$ cat config.mk
export PLATFORM = asap7
export DESIGN_NAME = traffic_generator
export DESIGN_NICKNAME = d
export VERILOG_FILES = /design/src/rtl/traffic_generator.sv
export SDC_FILE = /design/constraint.sdc
export NUM_CORES = 1
export LEC_CHECK = 0
export BUFFER_PORTS_ARGS = -buffer_cell BUFx2_ASAP7_75t_R
export CAP_MARGIN = 20
export CELL_PAD_IN_SITES_DETAIL_PLACEMENT = 1
export CELL_PAD_IN_SITES_GLOBAL_PLACEMENT = 1
export CORE_MARGIN = 2.5
export CORE_UTILIZATION = 40
export CORNER = TC
export CTS_CLUSTER_DIAMETER = 8
export CTS_CLUSTER_SIZE = 20
export DETAILED_ROUTE_END_ITERATION = 6
export MAX_ROUTING_LAYER = M5
export PLACE_DENSITY = 0.83
export SKIP_LAST_GASP = 1
export SYNTH_ARGS = -nofsm -noshare
export SYNTH_HDL_FRONTEND = slang
export SYNTH_SLANG_ARGS = --single-unit
$ cat constraint.sdc
# times in ps, capacitances in fF
create_clock -name clk -period 950 [get_ports clk]
set_input_delay 47.5 -clock clk [delete_from_list [all_inputs] [get_ports clk]]
set_output_delay 47.5 -clock clk [all_outputs]
set_load 2 [all_outputs]
$ cat src/rtl/traffic_generator.sv
// traffic_generator: LFSR-driven per-node packet source feeding a small FIFO; stats counters need TRAFFIC_GEN_STATS_EN.
// Latency: decision edge enqueues, head valid the following cycle; no bypass path.
// Backpressure: pkt_ready low holds the head stable; a full queue without a pop drops the new packet.

// traffic_generator_fifo: circular queue with synchronous clear.
// Latency: push visible at the head one cycle later; head read combinationally.
// Backpressure: accepts a push when not full or when popping in the same cycle.
module traffic_generator_fifo #(
    parameter int WIDTH = 8,
    parameter int DEPTH = 4
) (
    input  logic             clk,
    input  logic             reset,
    input  logic             clear,
    input  logic             push_vld,
    input  logic [WIDTH-1:0] push_dat,
    output logic             full,
    output logic             pop_vld,
    input  logic             pop_rdy,
    output logic [WIDTH-1:0] pop_dat
);
    localparam int AW = $clog2(DEPTH);

    logic [WIDTH-1:0] mem [DEPTH];
    logic [AW:0]      rd_ptr;
    logic [AW:0]      wr_ptr;
    logic             do_push;
    logic             do_pop;

    // Extra pointer bit separates full from empty when the index bits match.
    assign pop_vld = (rd_ptr != wr_ptr);
    assign full    = (rd_ptr[AW] != wr_ptr[AW]) && (rd_ptr[AW-1:0] == wr_ptr[AW-1:0]);
    assign do_pop  = pop_vld && pop_rdy;
    assign do_push = push_vld && (!full || do_pop);
    assign pop_dat = mem[rd_ptr[AW-1:0]];

    always_ff @(posedge clk or posedge reset) begin
        if (reset) begin
            rd_ptr <= '0;
            wr_ptr <= '0;
        end else if (clear) begin
            rd_ptr <= '0;
            wr_ptr <= '0;
        end else begin
            if (do_push) wr_ptr <= wr_ptr + (AW+1)'(1);
            if (do_pop)  rd_ptr <= rd_ptr + (AW+1)'(1);
        end
    end

    // Storage is reset so an idle head presents all-zero fields.
    always_ff @(posedge clk or posedge reset) begin
        if (reset) begin
            for (int i = 0; i < DEPTH; i++) mem[i] <= '0;
        end else if (do_push && !clear) begin
            mem[wr_ptr[AW-1:0]] <= push_dat;
        end
    end
endmodule

module traffic_generator #(
    parameter int          NODE_ID             = 0,
    parameter int          NUM_NODES           = 16,
    parameter int          MAX_CYCLE_WIDTH     = 32,
    parameter logic [8:0]  INJECTION_THRESHOLD = 9'd32,
    parameter int          FIFO_DEPTH          = 4,
    parameter logic [15:0] LFSR_SEED           = 16'hACE1
) (
    input  logic                         clk,
    input  logic                         reset,
    input  logic [1:0]                   sim_state,
    input  logic [MAX_CYCLE_WIDTH-1:0]   current_cycle,
    output logic                         pkt_valid,
    input  logic                         pkt_ready,
    output logic [$clog2(NUM_NODES)-1:0] pkt_src,
    output logic [$clog2(NUM_NODES)-1:0] pkt_dest,
    output logic [15:0]                  pkt_id,
    output logic [MAX_CYCLE_WIDTH-1:0]   pkt_timestamp,
    output logic [31:0]                  injected_count,
    output logic [31:0]                  dropped_count,
    output logic                         drained
);
    localparam int          NW      = $clog2(NUM_NODES);
    localparam logic [15:0] SEED    = (LFSR_SEED == 16'h0000) ? 16'h0001 : LFSR_SEED;
    localparam logic [NW-1:0] SELF  = NW'(NODE_ID);
    localparam logic [NW-1:0] OTHER = NW'((NODE_ID + 1) % NUM_NODES);

    typedef enum logic [1:0] {
        ST_INVALID = 2'b00,
        ST_INIT    = 2'b01,
        ST_RUN     = 2'b10,
        ST_DONE    = 2'b11
    } sim_state_t;

    typedef struct packed {
        logic [NW-1:0]              dest;
        logic [15:0]                id;
        logic [MAX_CYCLE_WIDTH-1:0] ts;
    } pkt_t;

    sim_state_t    st;
    logic [15:0]   lfsr_q;
    logic [15:0]   lfsr_next;
    logic [15:0]   id_q;
    logic [NW-1:0] cand_dest;
    logic [NW-1:0] dest;
    logic          inject_req;
    logic          fifo_full;
    logic          pop;
    logic          push;
    pkt_t          push_pkt;
    pkt_t          head_pkt;

    assign st = sim_state_t'(sim_state);

    always_comb begin
        lfsr_next  = {1'b0, lfsr_q[15:1]} ^ (lfsr_q[0] ? 16'hB400 : 16'h0000);
        cand_dest  = lfsr_q[8 +: NW];
        dest       = (cand_dest == SELF) ? OTHER : cand_dest;
        inject_req = (st == ST_RUN) && ({1'b0, lfsr_q[7:0]} < INJECTION_THRESHOLD);
    end

    assign pop      = pkt_valid && pkt_ready;
    assign push     = inject_req && (!fifo_full || pop);
    assign push_pkt = '{dest: dest, id: id_q, ts: current_cycle};

    always_ff @(posedge clk or posedge reset) begin
        if (reset) begin
            lfsr_q <= SEED;
            id_q   <= '0;
        end else begin
            case (st)
                ST_INIT: begin
                    lfsr_q <= SEED;
                    id_q   <= '0;
                end
                ST_RUN: begin
                    lfsr_q <= lfsr_next;
                    if (push) id_q <= id_q + 16'd1;
                end
                default: ;
            endcase
        end
    end

    traffic_generator_fifo #(
        .WIDTH ($bits(pkt_t)),
        .DEPTH (FIFO_DEPTH)
    ) u_fifo (
        .clk      (clk),
        .reset    (reset),
        .clear    (st == ST_INIT),
        .push_vld (push),
        .push_dat (push_pkt),
        .full     (fifo_full),
        .pop_vld  (pkt_valid),
        .pop_rdy  (pkt_ready),
        .pop_dat  (head_pkt)
    );

    assign pkt_src       = SELF;
    assign pkt_dest      = head_pkt.dest;
    assign pkt_id        = head_pkt.id;
    assign pkt_timestamp = head_pkt.ts;
    assign drained       = (st == ST_DONE) && !pkt_valid;

`ifdef TRAFFIC_GEN_STATS_EN
    logic        drop;
    logic [31:0] injected_q;
    logic [31:0] dropped_q;

    assign drop = inject_req && fifo_full && !pop;

    always_ff @(posedge clk or posedge reset) begin
        if (reset) begin
            injected_q <= '0;
            dropped_q  <= '0;
        end else if (st == ST_INIT) begin
            injected_q <= '0;
            dropped_q  <= '0;
        end else begin
            if (push && injected_q != 32'hFFFF_FFFF) injected_q <= injected_q + 32'd1;
            if (drop && dropped_q != 32'hFFFF_FFFF)  dropped_q  <= dropped_q + 32'd1;
        end
    end

    assign injected_count = injected_q;
    assign dropped_count  = dropped_q;
`else
    assign injected_count = '0;
    assign dropped_count  = '0;
`endif
endmodule

**Word-level counts from Yosys, hierarchy flattened**

Index checks and enable logic that the tools add are counted.

- Add/subtract/negate cells: 3
- $lt $le $gt $ge: 4
- Equal/unequal tests: 7
- Muxes and demuxes: 15
- Bitwise gates (word level): 3
- Reduce and logical (&&, ||, !) cells: 17

Operators by type and width:

| cell | count |
|---|---|
| bitwise mux 208 bit | 1 |
| two-way mux 52 bit | 3 |
| binary-select mux 52 bit (select 2 bit) | 1 |
| demux 52 bit (select 2 bit) | 1 |
| case mux 16 bit (2 select lines) | 2 |
| two-way mux 16 bit | 2 |
| adder 16 x 1 -> 16 bit, second input constant | 1 |
| XOR 15 x 16 -> 16 bit | 1 |
| two-way mux 3 bit | 4 |
| logical AND 1 bit | 8 |
| < comparator 8 x 6 -> 1 bit, second input constant | 1 |
| adder 3 x 1 -> 3 bit, second input constant | 2 |
| >= comparator 3 bit, second input constant | 2 |
| inverter 2 -> 3 bit | 2 |
| nonzero test 2 bit | 3 |
| equality test 2 bit, second input constant | 2 |
| zero test 4 bit | 1 |
| two-way mux 4 bit | 1 |
| zero test 1 bit | 3 |
| < comparator 3 x 1 -> 1 bit, second input constant | 1 |
| != test 3 bit | 1 |
| equality test 2 x 1 -> 1 bit, second input constant | 1 |
| equality test 2 bit | 1 |
| != test 2 x 1 -> 1 bit, second input constant | 1 |
| other kinds (3) | 3 |

- Bits in registers: 246
- Input bits: 37
- Logic and storage cells: 57

**Logic depth before layout (Yosys ltp)**

Gate-level depths: netlist (run 1).

- Depth in word-level cells: 8
- Gate-level depth with buffers: 8
- Depth with buffers taken out: 6

**Cells and area by module**

A second synthesis (run 1) with hierarchy kept.

- Cell total of the unflattened synthesis: 1475
- Area, all modules: 197.632 um^2

By module, submodules not included:

| module | instances | cells each | area each (um^2) | seq. area each (um^2) |
|---|---|---|---|---|
| traffic_generator_fifo | 1 | 1249 | 168.734 | 81.123 |
| traffic_generator | 1 | 226 | 28.898 | 12.131 |

**Least setup slack after synthesis (run 1)**

OpenSTA, ideal clock, no wires.

- Path type: register to register
- From: register u_fifo.wr_ptr[1]
- To: register u_fifo.mem[41] (netlist bit)
- Setup time: 18.8 ps
- Arrival time: 275.8 ps
- Setup slack: 655.4 ps
- Cell stages (with the launch flop): 8
- Buffers on the path: 2
- Period minus slack after synthesis: 294.6 ps
- Path through: DFFASRHQNx1 > XOR2x2 > OR4x1 > AND4x1 > BUFx3 > BUFx6f > NAND2x1 > OA21x2

- Longest elaborated chain between the ends: 7

RTL lines:

| item | RTL line | RTL |
|---|---|---|
| start: declaration | 26 | `logic [AW:0] wr_ptr;` |
| start signal: assignment | 45 | `if (do_push) wr_ptr <= wr_ptr + (AW+1)'(1);` |
| branches (longest 7 deep; another with >= comparator 3 bit) | n/a |  |
| end signal: indexed assignment | 55 | `mem[wr_ptr[AW-1:0]] <= push_dat;` |
| end: declaration | 24 | `logic [WIDTH-1:0] mem [DEPTH];` |

Parallel ways; which one is timed is not known.
A chain may end at the register's enable or synchronous reset.

**Worst setup path in the final report (run 1)**

- From: register u_fifo.rd_ptr[1]
- To: register u_fifo.mem[106] (netlist bit)

- Longest elaborated chain between the ends: 7

RTL lines:

| item | RTL line | RTL |
|---|---|---|
| start: declaration | 25 | `logic [AW:0] rd_ptr;` |
| start signal: assignment | 46 | `if (do_pop) rd_ptr <= rd_ptr + (AW+1)'(1);` |
| equality test 2 bit | 32 | `assign full = (rd_ptr[AW] != wr_ptr[AW]) && (rd_ptr[AW-1:0] == wr_ptr[AW-1:0]);` |
| logical AND 1 bit | 32 |  |
| zero test 1 bit | 34, 123 |  |
| logical OR 1 bit * | 34, 123 |  |
| logical AND 1 bit | 123 | `assign push = inject_req && (!fifo_full \|\| pop);` |
| logical AND 1 bit * | 34 | `assign do_push = push_vld && (!full \|\| do_pop);` |
| logical AND 1 bit * | 54 | `end else if (do_push && !clear) begin` |

Every way passes the cells marked *; elsewhere a longest branch is shown, timed or not.

==> results of run 1 <==
==> power groups by stage <==
stage	Clock (uW)	Combinational [uW]	Sequential, uW
floorplan	0	255	268
global placement	0	333	270
detailed placement	0	338	270
CTS	340	344	265
global route	351	360	266
finish	337	338	265
==> worst max path at each step <==
stage	cells after the start	end	slack, ps	start
after floorplan	1	lfsr_q[0]	428	reset
after global placement	7	u_fifo.mem[112]	481	u_fifo.rd_ptr[1]
after detailed placement	7	u_fifo.mem[129]	479	u_fifo.rd_ptr[1]
after CTS	7	pkt_id[1]	444	u_fifo.rd_ptr[1]
after global routing	7	u_fifo.mem[106]	427	u_fifo.rd_ptr[1]
final	7	u_fifo.mem[106]	427	u_fifo.rd_ptr[1]
==> synth_stat cells, types with 2 or more instances <==
cell type / n
BUFx3: 27
DFFASRHQNx1: 246
INVx1: 75
AND4x1: 6
XNOR2x2: 9
OR2x2: 85
OA211x2: 55
OA21x2: 181
AOI22x1: 8
BUFx6f: 10
NAND2x1: 205
NOR2x1: 8
OAI21x1: 56
OR4x1: 11
AOI21x1: 30
BUFx4f: 2
AND3x1: 12
AO21x1: 65
BUFx2: 122
XOR2x2: 4
OAI22x1: 7
OR3x1: 11
AND2x2: 42
==> metrics by stage <==
stage                util  hold slack, ps  cell area (um^2)  power, uW
finish              0.475            4.33               220        940
global route        0.475           0.853               220        976
CTS                 0.475           0.465               220        949
detailed placement  0.439            56.9               203        608
global placement    0.438            56.1               203        603
floorplan               -            54.6               203        523
==> worst max-delay path, cell delays in order, from the launching register on <==
cell	delay, ps
DFFASRHQNx1	62
BUFx3	77
XNOR2x2	61
AND4x2	27
OR4x1	44
BUFx3	46
NAND2x1	48
OA21x2	29
==> final cells by class <==
cell class	count	area [um^2]
tie	314	13.7
clock buffer	28	7.87
tap	158	4.61
inverter	76	3.46
clock inverter	14	3.50
fill	2959	243
multi-input combinational	804	79.7
sequential	246	93.3
timing repair buffer	176	13.7
==> registers in the layout, summed over array words and instances, names as in the netlist <==
signal         cells
id_q              16
lfsr_q            16
u_fifo.wr_ptr      3
u_fifo.mem       208
u_fifo.rd_ptr      3
==> kinds of logic after synthesis <==
| kind of cell | after synthesis |
|---|---|
| xor+xnor | 13 |
| other cells | 2 |
| buf+inv | 237 |
| compound gates | 406 |
| flops | 246 |
| simple gates | 385 |
==> routing by layer <==
metal / track usage / routed length [um]
M7: - / 0
M6: - / 0
M5: 0.0127 / 122
M4: 0.0225 / 450
M3: 0.152 / 2210
M2: 0.165 / 1620
==> reports/results.ini, run 1 <==
[layout]
drive_gt1_frac = 0.363
layout_common_cells = DFFASRHQNx1, TIEHIx1, NAND2x1, OA21x2, BUFx2
syn_to_final_growth_pct = 16.1
final_cells = 1816
num-nets-final = 1678
n_antenna_cell = 0

[yosys]
synth_area_um2 = 189
synthAdderAreaFrac = 0
synth_comb_area_leader = compound AO/OA/AOI/OAI gates
yosys_warnings = 1
ys_types = 35
synthTopCellsByArea = DFFASRHQNx1, OA21x2, NAND2x1, BUFx2, OR2x2
yosysSeqAreaShare = 0.493
synthCells = 1289
synthXorXnorAreaFrac = 0.0110
yosys.area_share.simple = 0.181
dominantRegCellSynth = DFFASRHQNx1
synth-async-reset-ratio = 1.00
avgSynthCellArea_um2 = 0.147
yosys.area.top_type = DFFASRHQNx1
synth_compound_area_frac = 0.229
ys_ff_latch = 246
netlist.area_leader.share = 0.493

[worst_setup_path]
crit_type = flip-flop to flip-flop
r2r-end = u_fifo.mem[106]
arrival_ps = 591
rrSetupSlack_ps = 427
cp.required_ps = 1018
cp_max_fo = 69
cp-end-kind = flip-flop
rr_startpoint = u_fifo.rd_ptr[1]
reg2regPathDepth = 7
start_kind = flip-flop

[floorplan]
start_util = 0.409
core_area_um2 = 463
die_y_um = 26.8
num_io_pins = 159
rows = 79
dieArea_um2 = 716
die_w_um = 26.8

[cts]
insertion_delay_ps = 94
cts_setup_buffers = 0
clock_sinks = 246
root_buffer = BUFx8
clk_pin_slew_ps = 15
cts_resized = 0
ctsHoldBuffers = 68
cts_tree = built
cts-buffers-inserted = 23
ctsHtreeMaxLevel = 1
cts.path.max_buffers = 3

[hold_path]
hold_depth = 3
holdPathEnd = u_fifo.mem[113]
hp-class = primary input to flip-flop
hold_start = current_cycle[9]

[global_route]
track_usage = 0.0946
grt_pass1_vias = 12200
grt-ovfl-total = 0
grt_pass1_wl_mm = 6.83
grt_max_degree = 104

[sta]
finalSetupTns_ps = 0
finalCritPeriodShare = 0.551
finalCriticalPeriod_ps = 523
setup_ws_ps = 427
rsz0062_at_grt = no
finalClockSkew_ps = 9.41
finalHoldViolCount = 0
worstMarginPinSlew_ps = 344
clock.fmax_mhz = 1910
slew_viol_final = 38
slew-limit-headroom = -0.0747
setup_viol = 0

[run_status]
violations = max-slew violations
outcome = finished, violations left

[pwr]
power.switching_uw = 340
irDropWorstVdd_mv = 2.22
power.share.switching = 0.361
pwr-share-comb = 0.360
p_per_area_mw_per_mm2 = 4280
clkPwrFrac = 0.358
p_int_uw = 600
p_seq_frac = 0.282
leakage_uw = 0.171

[drt]
antenna_left = 0
routed_wl_mm = 4.40
drtIter0Drc = 227
routed_via_density = 7.04
route.vias.total = 12800
wl_per_cell_um = 2.42
drc = 0
drt_first_pass_iters = 4

[place]
dp_slack_ps = 479
dpl.cell_count = 1705
hpwl_mm = 2.83
portBuffers = 90
place_congestion = 0.578

[flow_run]
maxCapViolCount = 0

(Power assumes the default switching activity.)
==> inputs of run 2 (changes only) <==
- ABC_AREA: not set -> 1
- PLACE_DENSITY: 0.83 -> 0.81
- clock period: 950 -> 420 ps (I/O delays scaled with it)
==> reports/results.ini, run 2 <==
[sta]
worstMarginPinSlew_ps = 231  ; -113 ps
finalClockSkew_ps = 8.44  ; -0.971 ps
hold_slack_ps = 4.06  ; -0.269 ps
slew_viol_final = 0  ; -100%
clock.fmax_mhz = 2510
finalCritPeriodShare = 0.948
rsz0062_at_grt = no
slew-limit-headroom = 0.278  ; +0.353
setup_viol = 0  ; unchanged
finalSetupTns_ps = 0  ; unchanged
finalHoldViolCount = 0  ; unchanged
finalCriticalPeriod_ps = 398

[layout]
drive_gt1_frac = 0.359  ; -0.00417
syn_to_final_growth_pct = 9.86
top_regs = u_fifo.mem: 208 flops, id_q: 16 flops, lfsr_q: 16 flops
n_antenna_cell = 0  ; unchanged
fillers = 3563  ; +20%
multi_input_area_um2 = 125  ; +57%
final_cell_area_um2 = 268  ; +22%
regArea_um2 = 93.3  ; unchanged
largest_reg_flops = 208  ; unchanged
layout_common_cells = DFFASRHQNx1, TIEHIx1, AO21x1, OA21x2, BUFx2
num-nets-final = 1952  ; +16%
top_register = u_fifo.mem
final_cells = 2108  ; +16%

[cts]
cts_setup_buffers = 0  ; unchanged
clock_sinks = 246  ; unchanged
insertion_delay_ps = 90  ; -4 ps
root_buffer = BUFx8
cts_tree = built
cts.path.max_buffers = 3  ; unchanged
ctsHtreeMaxLevel = 1  ; unchanged
clk_pin_slew_ps = 16  ; about the same
cts-buffers-inserted = 20  ; -13%

[yosys]
ys_types = 33  ; -5.7%
synth_area_um2 = 244  ; +29%
yosys.area.top_type = DFFASRHQNx1
synthCells = 1576  ; +22%
synth_commonest_cells = DFFASRHQNx1, AO21x1, OA21x2, NOR3x1, BUFx2
synth-async-reset-ratio = 1.00  ; unchanged
synthXorXnorAreaFrac = 0.00735  ; -0.00366
synth_comb_area_leader = simple AND/OR/NAND/NOR gates
netlist.area_leader.share = 0.382  ; -0.110
avgSynthCellArea_um2 = 0.155  ; +5.4%
synth_compound_area_frac = 0.192  ; -0.0370
ys_ff_latch = 246  ; unchanged
synthAdderAreaFrac = 0  ; unchanged
synth.most_common_cell = DFFASRHQNx1
yosys_warnings = 1  ; unchanged
yosys.area_share.simple = 0.314  ; +0.133
dominantRegCellSynth = DFFASRHQNx1
synthTopCellsByArea = DFFASRHQNx1, NOR3x1, NOR2x2, OA21x2, AO21x1
yosysSeqAreaShare = 0.382  ; -0.110

[worst_setup_path]
path_buf_inv = 3  ; +1
start_kind = flip-flop
path_common_cell = AO21x1
cp-end-kind = output port
cp_cell_sequence = INVx3, BUFx3, AO21x1, AO21x1, NAND2x1, BUFx2
arrival_ps = 377  ; -214 ps
crit_type = flip-flop to output port
cp.required_ps = 399  ; -619 ps
cp_top_family = buffers and inverters
cp_slowest_stage_delay_ps = 80  ; +3 ps
critical_path.slowest_cell = DFFASRHQNx1
cp_max_fo = 28  ; -59%

[drt]
drt_first_pass_iters = 4  ; unchanged
wl_per_cell_um = 2.44  ; +0.72%
routed_wl_mm = 5.14  ; +17%
drtIter0Drc = 306  ; +35%
antenna_left = 0  ; unchanged
drc = 0  ; unchanged
routed_via_density = 7.24  ; +2.8%
route.vias.total = 15300  ; +19%

[hold_path]
hp-class = primary input to flip-flop

[pwr]
power.share.switching = 0.379  ; +0.0172
p_seq_frac = 0.296  ; +0.014
total_power_uw = 2210  ; +140%
leakage_uw = 0.213  ; +24%
p_per_area_mw_per_mm2 = 8250  ; +93%
irDropWorstVdd_mv = 3.18  ; +43%
clkPwrFrac = 0.295  ; -0.063
power.switching_uw = 837  ; +150%
pwr-share-comb = 0.408  ; +0.048
p_int_uw = 1370  ; +130%

[floorplan]
core_area_um2 = 598  ; +29%
num_io_pins = 159  ; unchanged
die_y_um = 29.7  ; +11%
dieArea_um2 = 882  ; +23%
rows = 90  ; +14%
die_w_um = 29.7  ; +11%
start_util = 0.408  ; -0.00106

[global_route]
grt_max_degree = 72  ; -31%
track_usage = 0.0901  ; -0.00454
grt-ovfl-total = 0  ; unchanged
grt_pass1_wl_mm = 8.18  ; +20%
grt_pass1_vias = 14800  ; +21%

[flow_run]
maxCapViolCount = 0  ; unchanged

[run_status]
outcome = completed

[place]
hpwl_mm = 3.34  ; +18%
place_congestion = 0.570  ; -1.5%
place_area_um2 = 251  ; +24%
portBuffers = 90  ; unchanged
dpl.cell_count = 1960  ; +15%

==> run 2: changes by cell type in the layout (fill, tap and decap cells not counted), sizes merged, moves of 11 or more <==
cell and change:
INV -28, NOR2 +223, AND2 -35, OR4 -11
NOR3 +209, OAI21 -28, NAND3 +21, OA21 +31
AO21 +150, OA211 -55, BUF +61, NAND2 -126
AOI21 -23, OR2 -83
==> run 2: worst register-to-register path, stage by stage (launching register included) <==
cell and delay, ps:
DFFASRHQNx1 89, XNOR2x1 34, NAND2x1 19, OAI21x1 26, BUFx10 41, BUFx10 49, NOR3x1 59, BUFx2 29
NOR2x1 11
==> run 2: path summary, 6_finish.rpt <==
path,start,endpoint,slack [ps],cells past startpoint
setup / recovery,u_fifo.rd_ptr[1],pkt_id[4],22,6
hold / removal,current_cycle[5],u_fifo.mem[57],4,5
setup reg to reg,u_fifo.wr_ptr[0],u_fifo.mem[77],40,8
hold reg to reg,lfsr_q[3],lfsr_q[2],56,1
max in group asynchronous,reset,u_fifo.mem[47],266,7
min in group asynchronous,reset,id_q[13],17,6
==> run 2: per-stage QoR <==
stage                util  setup slack, ps
floorplan               -             81.0
global placement    0.420             83.9
detailed placement  0.420             73.4
CTS                 0.448             1.90
global route        0.448             6.39
finish              0.448             21.9
==> run 2: per-layer routing <==
metal	GRT usage	wire [um]	vias up
M6	-	0	0
M7	-	0	-
M2	0.158	1950	8931
M3	0.149	2680	654
M1	-	-	5539
M5	0.0131	134	0
M4	0.0136	378	129
==> run 2: final cells by class <==
| type | count | area share |
|---|---|---|
| clock buffer | 23 | 0.0248 |
| clock inverter | 12 | 0.00712 |
| inverter | 45 | 0.00805 |
| multi-input combinational | 1046 | 0.468 |
| sequential | 246 | 0.348 |
| tap | 180 | 0.0196 |
| tie | 314 | 0.0512 |
| timing repair buffer | 242 | 0.0739 |
==> run 2: kinds of logic after synthesis <==
logic type      after synthesis
simple gates                556
xor+xnor                     11
other cells                   2
compound gates              479
buf+inv                     282
flops                       246
==> run 2: repair_timing <==
action,CTS,global route
endpoints found under the setup margin,0,45
gates resized for setup,0,3
hold buffers,113,0
hold endpoints to repair,209,0
==> run 2: power groups by stage <==
stage	sequential, uW	combinational [uW]	clock, uW
after floorplan	664	716	0
after global placement	668	893	0
after detailed placement	669	896	0
after CTS	655	916	659
after global routing	657	954	682
final	655	903	653
